### src/rtl/riscv_pkg.sv
// rtl/riscv_pkg.sv - shared RV32I constants and types for the write-back stage
package riscv_pkg;

    localparam int XLEN = 32;

    localparam logic [1:0] WB_ALU  = 2'd0;
    localparam logic [1:0] WB_LOAD = 2'd1;
    localparam logic [1:0] WB_PC4  = 2'd2;

    localparam logic [2:0] F3_LB  = 3'b000;
    localparam logic [2:0] F3_LH  = 3'b001;
    localparam logic [2:0] F3_LW  = 3'b010;
    localparam logic [2:0] F3_LBU = 3'b100;
    localparam logic [2:0] F3_LHU = 3'b101;

    typedef enum logic {
        ST_IDLE    = 1'b0,
        ST_WAIT_LD = 1'b1
    } wb_state_t;

endpackage

### src/rtl/load_ext.sv
// rtl/load_ext.sv - load data lane selection, sign/zero extension and alignment check
module load_ext #(
    parameter int XLEN = riscv_pkg::XLEN
) (
    input  logic [2:0]      funct3,
    input  logic [1:0]      addr_lo,
    input  logic [XLEN-1:0] rdata,
    output logic [XLEN-1:0] value,
    output logic            err
);
    import riscv_pkg::*;

    logic [7:0]  byte_sel;
    logic [15:0] half_sel;

    always_comb begin
        byte_sel = rdata[{addr_lo, 3'b000} +: 8];
        half_sel = rdata[{addr_lo[1], 4'b0000} +: 16];
        value    = '0;
        err      = 1'b0;
        unique case (funct3)
            F3_LB:  value = {{(XLEN-8){byte_sel[7]}}, byte_sel};
            F3_LBU: value = {{(XLEN-8){1'b0}}, byte_sel};
            F3_LH: begin
                value = {{(XLEN-16){half_sel[15]}}, half_sel};
                err   = addr_lo[0];
            end
            F3_LHU: begin
                value = {{(XLEN-16){1'b0}}, half_sel};
                err   = addr_lo[0];
            end
            F3_LW: begin
                value = rdata;
                err   = (addr_lo != 2'b00);
            end
            default: err = 1'b1;
        endcase
    end

endmodule

### src/rtl/wb_stage.sv
// rtl/wb_stage.sv - RV32I write-back stage: result select, load completion, register-file write port
module wb_stage #(
    parameter int XLEN      = riscv_pkg::XLEN,
    parameter int INSTRET_W = 64
) (
    input  logic                 clk,
    input  logic                 rst,
    input  logic                 in_valid,
    output logic                 in_ready,
    input  logic                 in_wen,
    input  logic [4:0]           in_rd,
    input  logic [1:0]           in_sel,
    input  logic [2:0]           in_funct3,
    input  logic [1:0]           in_addr_lo,
    input  logic [XLEN-1:0]      in_alu_res,
    input  logic [XLEN-1:0]      in_pc,
    input  logic                 mem_rvalid,
    input  logic [XLEN-1:0]      mem_rdata,
    output logic                 rf_wen,
    output logic [4:0]           rf_rd,
    output logic [XLEN-1:0]      rf_rd_v,
    output logic                 retire,
    output logic                 load_err,
    output logic [INSTRET_W-1:0] instret
);
    import riscv_pkg::*;

    wb_state_t state_q, state_d;

    logic       ld_wen_q;
    logic [4:0] ld_rd_q;
    logic [2:0] ld_f3_q;
    logic [1:0] ld_addr_q;

    logic [2:0]      ext_f3;
    logic [1:0]      ext_addr;
    logic [XLEN-1:0] ext_value;
    logic            ext_err;

    logic            complete, is_load, wr_en, retire_d, wen_d, err_d, start_wait;
    logic [4:0]      wr_rd;
    logic [XLEN-1:0] wr_val;

    // A pending load uses the latched type; otherwise the live MEM/WB fields.
    assign ext_f3   = (state_q == ST_WAIT_LD) ? ld_f3_q   : in_funct3;
    assign ext_addr = (state_q == ST_WAIT_LD) ? ld_addr_q : in_addr_lo;

    load_ext #(.XLEN(XLEN)) u_load_ext (
        .funct3  (ext_f3),
        .addr_lo (ext_addr),
        .rdata   (mem_rdata),
        .value   (ext_value),
        .err     (ext_err)
    );

    assign in_ready   = (state_q == ST_IDLE);
    assign start_wait = (state_q == ST_IDLE) && in_valid && (in_sel == WB_LOAD) && !mem_rvalid;

    always_ff @(posedge clk or posedge rst) begin
        if (rst) state_q <= ST_IDLE;
        else     state_q <= state_d;
    end

    always_comb begin
        state_d = state_q;
        unique case (state_q)
            ST_IDLE:    if (start_wait) state_d = ST_WAIT_LD;
            ST_WAIT_LD: if (mem_rvalid) state_d = ST_IDLE;
            default:    state_d = ST_IDLE;
        endcase
    end

    always_comb begin
        complete = 1'b0;
        is_load  = 1'b0;
        wr_en    = in_wen;
        wr_rd    = in_rd;
        wr_val   = in_alu_res;
        unique case (state_q)
            ST_IDLE: begin
                if (in_valid) begin
                    if (in_sel == WB_LOAD) begin
                        complete = mem_rvalid;
                        is_load  = 1'b1;
                        wr_val   = ext_value;
                    end else begin
                        complete = 1'b1;
                        wr_val   = (in_sel == WB_PC4) ? in_pc + XLEN'(4) : in_alu_res;
                    end
                end
            end
            ST_WAIT_LD: begin
                complete = mem_rvalid;
                is_load  = 1'b1;
                wr_en    = ld_wen_q;
                wr_rd    = ld_rd_q;
                wr_val   = ext_value;
            end
            default: ;
        endcase
        err_d    = complete && is_load && ext_err;
        retire_d = complete && !err_d;
        wen_d    = retire_d && wr_en && (wr_rd != 5'd0);
    end

    always_ff @(posedge clk or posedge rst) begin
        if (rst) begin
            rf_wen    <= 1'b0;
            rf_rd     <= '0;
            rf_rd_v   <= '0;
            retire    <= 1'b0;
            load_err  <= 1'b0;
            instret   <= '0;
            ld_wen_q  <= 1'b0;
            ld_rd_q   <= '0;
            ld_f3_q   <= '0;
            ld_addr_q <= '0;
        end else begin
            rf_wen   <= wen_d;
            retire   <= retire_d;
            load_err <= err_d;
            if (wen_d) begin
                rf_rd   <= wr_rd;
                rf_rd_v <= wr_val;
            end
            if (retire_d) instret <= instret + 1'b1;
            if (start_wait) begin
                ld_wen_q  <= in_wen;
                ld_rd_q   <= in_rd;
                ld_f3_q   <= in_funct3;
                ld_addr_q <= in_addr_lo;
            end
        end
    end

endmodule

### config.mk
export PLATFORM = ihp-sg13g2
export DESIGN_NAME = wb_stage
export DESIGN_NICKNAME = d
export VERILOG_FILES = /design/src/rtl/riscv_pkg.sv /design/src/rtl/load_ext.sv /design/src/rtl/wb_stage.sv
export SDC_FILE = /design/constraint.sdc
export NUM_CORES = 1
export LEC_CHECK = 0
export BUFFER_PORTS_ARGS = -buffer_cell sg13g2_buf_4
export CAP_MARGIN = 5
export CORE_MARGIN = 18
export CORE_UTILIZATION = 30
export DETAILED_ROUTE_END_ITERATION = 10
export GPL_TIMING_DRIVEN = 1
export SETUP_SLACK_MARGIN = 0.3
export SKIP_CTS_REPAIR_TIMING = 1
export SYNTH_ARGS = -nofsm -noshare
export SYNTH_HDL_FRONTEND = slang
export SYNTH_HIERARCHICAL = 1
export SYNTH_SLANG_ARGS = --single-unit
### constraint.sdc
create_clock -name clk -period 4.1 [get_ports clk]
set_input_delay 0.41 -clock clk [delete_from_list [all_inputs] [get_ports clk]]
set_output_delay 0.41 -clock clk [all_outputs]
set_load 0.005 [all_outputs]
After elaboration in Yosys (flattened, before gate mapping)
Index checks and enable logic that the tools add are counted.
{ "classes": {"shifts": 2, "mux": 19, "n_addsub": 2, "n_reduce_logical": 15, "eq_ne": 6, "bitwise": 1} }
{ "ops": {"columns": ["cell", "count"], "rows": [
  ["32-bit one-hot mux with 5 select lines", 1],
  ["32-bit 2-to-1 mux", 3],
  ["64-bit by 1-bit adder with 64-bit output (second input constant)", 1],
  ["32-bit one-hot mux with 2 select lines", 1],
  ["32-bit by 3-bit adder with 32-bit output (second input constant)", 1],
  ["32-bit by 6-bit indexed part select with 16-bit output", 1],
  ["32-bit by 6-bit indexed part select with 8-bit output", 1],
  ["1-bit logical AND", 8],
  ["1-bit 2-to-1 mux", 7],
  ["3-bit equality test (second input constant)", 2],
  ["1-bit one-hot mux with 2 select lines", 3],
  ["5-bit 2-to-1 mux", 1],
  ["5-bit nonzero test", 1],
  ["2-bit OR reduction", 2],
  ["3-bit by 1-bit equality test with 1-bit output (second input constant)", 1],
  ["3-bit by 2-bit equality test with 1-bit output (second input constant)", 1],
  ["3-bit zero test", 1],
  ["3-bit 2-to-1 mux", 1],
  ["1-bit one-hot mux with 3 select lines", 1],
  ["2-bit by 1-bit equality test with 1-bit output (second input constant)", 1],
  ["2-bit equality test (second input constant)", 1],
  ["1-bit zero test", 2],
  ["2-bit 2-to-1 mux", 1],
  ["2-bit nonzero test", 1],
  ["1-bit NOT", 1]
]} }
{ "totals": {"out_inout_bits": 105, "register_bits": 116, "wordCells": 56} }

Logic depth before layout (Yosys ltp)
Gate-level depths: netlist (run 1).
{ "depth": {"ltp_word": 10, "depth_mapped": 17, "depth_no_buf": 11} }

By module
Netlist (run 1), hierarchy kept.
{ "by_module_without_submodules": {"columns": ["module", "area_each_um2", "cells_per_inst", "instances", "seq_area_each_um2"], "rows": [
  ["wb_stage", 11879.6, 698, 1, 5682.7],
  ["load_ext", 1133.4, 113, 1, 0.0]
]} }

Least setup slack after synthesis (run 1)
OpenSTA, ideal clock, no wires.
{ "synth_timing": {"path_type": "reg-to-reg", "from": "register state_q", "to": "register instret[48]", "slack_ns": 1.889, "required_time_ns": 3.973, "synth_period_minus_slack_ns": 2.211, "t_arrival_ns": 2.084, "path_stages_with_launch": 18, "setup_time_ns": 0.127, "n_path_buf": 7, "cell_sequence": "dfrbpq_1 buf_2 buf_1 buf_1 mux2_1 buf_16 nor3_1 nand2b_1 a21oi_1 nand2b_1 o21ai_1 nand4_1 buf_4 or2_1 buf_4 buf_4 nor3_2 xnor2_1"} }
{ "synth_between": {"elab_cells_between_ends": 18, "classes_between": "eq/ne (4); mux (5); bitwise (1); reduce/logical (8)"} }
{ "synth_lines": {"columns": ["item", "line_no", "source"], "rows": [
  ["start: declaration", "wb_stage.sv:28", "wb_state_t state_q, state_d;"],
  ["start signal: assignment", "wb_stage.sv:61", "else state_q <= state_d;"],
  ["2-bit 2-to-1 mux", "wb_stage.sv:46", "assign ext_addr = (state_q == ST_WAIT_LD) ? ld_addr_q : in_addr_lo;"],
  ["via ext_addr[1]", "wb_stage.sv:36", "logic [1:0] ext_addr;"],
  ["2-bit nonzero test", "load_ext.sv:34", "err = (addr_lo != 2'b00);"],
  ["1-bit one-hot mux with 3 select lines", "load_ext.sv:21", "unique case (funct3)"],
  ["via ext_err", "wb_stage.sv:38", "logic ext_err;"],
  ["1-bit logical AND", "wb_stage.sv:101", "err_d = complete && is_load && ext_err;"],
  ["1-bit zero test", "wb_stage.sv:102", "retire_d = complete && !err_d;"],
  ["1-bit logical AND", "wb_stage.sv:102", null],
  ["end signal: assignment", "wb_stage.sv:126", "if (retire_d) instret <= instret + 1'b1;"],
  ["end: declaration", "wb_stage.sv:24", "output logic [INSTRET_W-1:0] instret"]
]} }
The timed path passes the listed nets, and every way through them passes these cells.
A chain may end at the register's enable or synchronous reset.

Worst setup path after layout (run 1)
{ "layout_timing": {"from": "register state_q", "to": "register instret[42]"} }
{ "layout_between": {"elab_chain_cells": 7, "elab_cells_between_ends": 18, "classes_between": "eq/ne (4); mux (5); bitwise (1); reduce/logical (8)"} }
{ "layout_rtl": {"columns": ["item", "line_no", "source"], "rows": [
  ["3-bit 2-to-1 mux (*)", "wb_stage.sv:45", "assign ext_f3 = (state_q == ST_WAIT_LD) ? ld_f3_q : in_funct3;"],
  ["via ext_f3[2]", "wb_stage.sv:35", "logic [2:0] ext_f3;"],
  ["3-bit equality test (tied with other cells)", "load_ext.sv:21", null],
  ["2-bit OR reduction (no source line)", null, null],
  ["1-bit one-hot mux with 3 select lines (*)", "load_ext.sv:21", null],
  ["via ext_err", "wb_stage.sv:38", null],
  ["1-bit logical AND (*)", "wb_stage.sv:101", null],
  ["1-bit zero test (*)", "wb_stage.sv:102", null],
  ["1-bit logical AND (*)", "wb_stage.sv:102", null]
]} }
The timed path passes the listed nets; every way through them passes the cells marked *.

==> parameters.txt, run 1 <==
Parameter                              Value

Routing
  Routed wire length on Metal4    1290 µm
  Total routed wirelength    38000 µm
  Pre-antenna DRT Iters    5
  DR vias    7015
  Detailed-route wire length per cell    34.5 µm
  Post-DRT Antenna Nets    0
  Via/cell ratio    6.38
  Routed Metal2 length    18900 µm
  DRC    0
  Amount of wire on Metal3 after detailed routing    17800 µm
  First DRT Iteration DRCs    446

STA
  Transition time of the tightest slew-check pin    0.445 ns
  Fmax    415 MHz
  Max-fanout violation count    1
  Slack of the critical path    1.69 ns
  Period utilisation layout    58.7%
  Max Clock Skew    0.0237 ns
  Final-report max-slew violation count    0
  Final Hold Vio Count    0
  Unrepaired setup endpoints after global routing    false
  Worst hold slack across all endpoints    0.206 ns
  Post-layout minimum cycle time    2.41 ns
  Number of setup violations in the final report    0
  Setup TNS    0 ns
  Rel. slew slack    82.2%

Synthesis
  Post-Syn Instances    811
  Net count after synthesis    924
  Main area contributors after synthesis    dfrbpq_1 44%, xnor2_1 6.9%, o21ai_1 5.4%
  Count of synthesis-stage warnings from yosys    4
  Cell type contributing the most total cell area after synthesis    dfrbpq_1
  Share of synthesized area occupied by flip-flops and latches    43.7%
  Avg Cell Area, Syn    16.0 µm²
  Cell Area, Synth    0.0130 mm²
  Seq cells post-synth    116
  Yosys top cell area share    43.7%
  Cell variety after synth    36

Power and ir drop
  Sequential group share of total power    44.8%
  Fraction of power spent switching nets    20.5%
  Share of total power in combinational logic    14.2%
  Peak supply drop    0.00633 V
  Internal Dissipation    3.20 mW
  Clock network fraction of total power    41.0%
  Pwr/cell area    228 mW/mm²
  P_sw    827 µW
  Pleak    1680 nW

Global routing
  Pin count of the biggest net entering global routing    17
  Number of global-route vias before repair    7211
  Number of antenna violations at the first check in global routing    0
  Gr usage total    8.28%
  Total congestion overflow after global routing    0
  First-pass GRT wire length    54700 µm

Final layout
  Fraction of layout cells with a size suffix above 1    26.2%
  Footprint of the flip-flops and latches    0.00568 mm²
  Final antenna diode count    0
  Area of the multi-input gates    0.00656 mm²
  Post-synthesis to final-layout area growth    35.6%
  Fill cell instance count of the final layout    2626
  Commonest non-fill, non-tap cells in the layout    217 x buf_4, 116 x dfrbpq_1, 91 x nand2_1, 78 x o21ai_1, 64 x buf_1
  Final nets    1203
  Share of the core filled with cells    41.6%
  Most common cell after layout, fill and taps aside    buf_4

Setup path
  Timing startpoint of the critical path    state_q
  Logic depth of the worst register-to-register path    12
  Worst-path cell with the longest stage delay    nand4_1
  Cell Chain, Critical Path    mux2_1, nor3_1, nand2b_1, a21oi_1, nand2b_1, o21ai_1, nand4_1, or2_1, buf_1, buf_1, nor2_1, xnor2_1
  Worst Setup Start Kind    register
  Register-to-register path setup slack    1.69 ns
  FF-to-FF Start    state_q
  Crit path arrival time    2.63 ns
  Worst path max stage delay    0.41 ns
  Largest fanout on the critical path    8
  Required time of the critical path    4.33 ns
  Endpoint kind of the worst setup timing path    register
  Reg2Reg Capture Point    instret[42]
  Critical path class    reg2reg
  Critical path destination    instret[42]

Placement
  Pre-CTS WS    1.57 ns
  Global placement routability congestion    0.567
  IO buf count    217
  Hpwl dp    31000 µm

Floorplanning
  Tap cells    0
  Full die area    0.0597 mm²
  DIE HEIGHT    244 µm
  Cell Rows    54
  Width of the die    244 µm
  Top-Level Pins    218
  Initial Util    30.7%
  Core area    0.0424 mm²

Clocking
  Buffers from clock root to sink, at most    3
  CTS sink count    116
  Clock Pin Slew Worst Setup and Hold Paths    0.03 ns
  Depth of the CTS H-tree    5
  Latest clock arrival within the worst-skew pair    0.38 ns
  TritonCTS Buffers    49
  TritonCTS clock tree    built
  Clock tree root driver cell    buf_8

Status
  Run status    finished, violations left
  Violated checks    max-fanout violations

Worst hold path
  Path category of the worst min-delay check    in2reg

Run
  Number of max-cap violations    0
[power by group through the flow]
stage | sequential (mW) | combinational, mW | clock (mW)
2_1_floorplan | 1.80 | 0.253 | 0
3_3_place_gp | 1.82 | 0.569 | 0
3_5_place_dp | 1.82 | 0.576 | 0
4_1_cts | 1.81 | 0.578 | 1.66
5_1_grt | 1.82 | 0.623 | 1.73
6_report | 1.81 | 0.572 | 1.65
[synthesized netlist by cell type (all sizes together)]
cell,n
inv,38
o21ai,78
and3,12
or4,1
nor4,10
nor2,33
buf,53
xor2,30
and4,11
nand2,92
dfrbpq,116
and2,22
xnor2,62
nor3,13
a21o,8
or2,5
a22oi,44
mux2,38
nand2b,14
nand3,29
a221oi,14
a21oi,51
nand4,25
nor2b,12
[worst min-delay path by stage]
stage                     start           to  slack (ns)  cells past startpoint
floorplan           instret[63]  instret[63]        0.26                      1
global placement       rf_rd[1]     rf_rd[1]        0.28                      2
detailed placement  instret[25]  instret[25]        0.28                      1
CTS                    in_rd[4]   ld_rd_q[4]        0.20                      2
global route           in_rd[4]   ld_rd_q[4]        0.20                      2
finish               mem_rvalid      state_q        0.21                      2
[metrics by stage]
step	power, mW	cell area [µm²]	instances
global placement	2.39	16100	1039
global route	4.17	17600	1100
floorplan	2.05	13000	811
finish	4.03	17600	1100
CTS	4.05	17600	1100
detailed placement	2.39	16100	1039
[layout make-up]
cell class,instances,share of cell area (%)
multi-input cells,604,37.2
flip-flops and latches,116,32.2
repair buffers,281,20.5
clock buffers,49,8.53
inverters,38,1.20
clock inverters,12,0.370
[worst max-delay path: cells and delay by family (launching register included)]
family / cells / cell delay [ns]
and+or+nand+nor: 6 / 1.08
buffers and inverters: 2 / 0.33
DFF: 1 / 0.28
AOI/OAI and AO/OA: 2 / 0.25
muxes: 1 / 0.24
xor gates and xnor gates: 1 / 0.10
[sequential cells by signal, indices dropped and copies added (netlist names)]
name and count:
rf_rd_v 32, rf_wen 1, rf_rd 5, ld_wen_q 1
ld_addr_q 2, ld_f3_q 3, instret 64, state_q 1
ld_rd_q 5, load_err 1, retire 1
[logic make-up (layout without fill, tap and decap cells)]
kind of cell / count (synthesis) / after routing / synth area share, %
AND/OR/NAND/NOR: 279 / 279 / 19.7
AO/OA/AOI/OAI: 195 / 195 / 15.0
flip-flops: 116 / 116 / 43.7
XOR/XNOR: 92 / 92 / 10.3
buffers and inverters: 91 / 380 / 5.90
multiplexers: 38 / 38 / 5.41
[layer usage]
| metal | share of wire (%) | global-route usage (%) |
|---|---|---|
| Metal2 | 50 | 19.8 |
| Metal3 | 47 | 13.7 |
| Metal4 | 3.4 | 0.271 |
| Metal5 | 0.14 | 0 |
(Power assumes the default switching activity.)
==> run 2, diff against run 1 <==
- clock period: 4.1 -> 2.26 ns (I/O delays scaled with it)
==> parameters.txt, run 2 (synthesis gave the netlist of run 1 again) <==
Parameter                              Value

Routing
  Post-DRT Antenna Nets    0
  First DRT Iteration DRCs    405
  DRC    0
  Via/cell ratio    6.21
  Total routed wirelength    37500 µm
  Detailed-route wire length per cell    33.4 µm
  DR vias    6965
  Pre-antenna DRT Iters    6

Final layout
  Final antenna diode count    0
  Reg with most FFs    instret
  Area of the multi-input gates    0.00664 mm²
  Fill cell instance count of the final layout    2560
  Post-synthesis to final-layout area growth    37.9%
  Footprint of the flip-flops and latches    0.00568 mm²
  Non-filler instance count after layout    1122
  Most common cell after layout, fill and taps aside    buf_4
  Largest registers ranked by flip-flop count    instret: 64 flops, rf_rd_v: 32 flops
  Commonest non-fill, non-tap cells in the layout    217 x buf_4, 115 x dfrbpq_1, 91 x nand2_1, 78 x o21ai_1, 74 x buf_1
  Final nets    1225
  Final instance area    0.0179 mm²
  Fraction of layout cells with a size suffix above 1    28.3%
  Number of flip-flops under the largest register name    64

Setup path
  Timing startpoint of the critical path    state_q
  Critical path class    reg2reg
  Logic depth of the worst register-to-register path    12
  Register-to-register path setup slack    0.39 ns
  FF-to-FF Start    state_q
  Worst Setup Start Kind    register
  Largest fanout on the critical path    8
  Endpoint kind of the worst setup timing path    register
  Required time of the critical path    2.49 ns
  Crit path arrival time    2.10 ns

Placement
  IO buf count    217
  Cell count after placement    1047
  Placed cell area    0.0161 mm²
  Pre-CTS WS    0.119 ns
  Global placement routability congestion    0.561
  Hpwl dp    30300 µm

Power and ir drop
  Peak supply drop    0.00749 V
  Pleak    1670 nW
  Pwr/cell area    407 mW/mm²

Clocking
  Depth of the CTS H-tree    5
  CTS sink count    116
  Clock Pin Slew Worst Setup and Hold Paths    0.03 ns
  TritonCTS Buffers    49
  Latest clock arrival within the worst-skew pair    0.37 ns
  Clock tree root driver cell    buf_8
  Buffers from clock root to sink, at most    3
  TritonCTS clock tree    built

STA
  Final-report max-slew violation count    0
  Setup TNS    0 ns
  Final Hold Vio Count    0
  Post-layout minimum cycle time    1.87 ns
  Fmax    536 MHz
  Transition time of the tightest slew-check pin    0.405 ns
  Number of setup violations in the final report    0
  Worst hold slack across all endpoints    0.0524 ns
  Unrepaired setup endpoints after global routing    false
  Slack of the critical path    0.394 ns
  Max Clock Skew    0.0113 ns
  Max-fanout violation count    1
  Period utilisation layout    82.6%
  Rel. slew slack    83.9%

Status
  Violated checks    max-fanout violations
  Run status    finished, violations left

Global routing
  First-pass GRT wire length    53500 µm
  Gr usage total    8.13%
  Number of global-route vias before repair    7237
  Pin count of the biggest net entering global routing    17
  Number of antenna violations at the first check in global routing    0
  Total congestion overflow after global routing    0

Floorplanning
  Cell Rows    54
  Full die area    0.0597 mm²
  Initial Util    30.7%
  DIE HEIGHT    244 µm
  Top-Level Pins    218
  Tap cells    0
  Core area    0.0424 mm²
  Width of the die    244 µm

Worst hold path
  Number of instances on the worst hold path    2
  Origin of the worst min-delay path    in_addr_lo[1]
  Path category of the worst min-delay check    in2reg

Run
  Number of max-cap violations    0
-- run 2: changes by cell type in the layout (fill, tap and decap cells not counted), sizes merged --
cell	before	now
buf	330	351
dlygate4sd3	0	1
-- run 2: worst paths after layout --
kind,end
max in group asynchronous,rf_wen
max reg2reg,rf_rd_v[30]
min reg2reg,rf_rd[2]
min,ld_addr_q[1]
min in group asynchronous,rf_rd_v[7]
max,rf_rd_v[30]
-- run 2: through the flow --
step / utilization, % / power [mW]
after floorplan: - / 3.72
after global placement: 38.0 / 4.33
after detailed placement: 38.0 / 4.34
after CTS: 41.7 / 7.32
after global routing: 42.3 / 7.57
final: 42.3 / 7.29
-- run 2: critical path: stages, from the launching register on --
cell and delay [ns]:
dfrbpq_2 0.22, mux2_2 0.20, nor3_2 0.09, nand2b_1 0.09, a21oi_2 0.07, nand2b_1 0.09
o21ai_1 0.11, nand3_1 0.18, a21o_2 0.24, inv_4 0.08, buf_1 0.14, mux2_1 0.18
o21ai_1 0.04
-- run 2: report_power, final --
group          switching, mW  internal [mW]
logic                  0.481          0.567
registers              0.139           3.14
clock network          0.861           2.11
total                   1.48           5.81
-- run 2: final cells by class --
| cell class | count | area share, % |
|---|---|---|
| clock buffers | 49 | 8.38 |
| clock inverters | 12 | 0.364 |
| inverters | 38 | 1.20 |
| multi-input cells | 604 | 37.0 |
| flip-flops and latches | 116 | 31.7 |
| repair buffers | 303 | 21.4 |
-- run 2: layer usage --
layer   track usage, %  wire, µm
Metal5               0        12
Metal4           0.110      1310
Metal3            13.8     17700
Metal2            19.1     18400
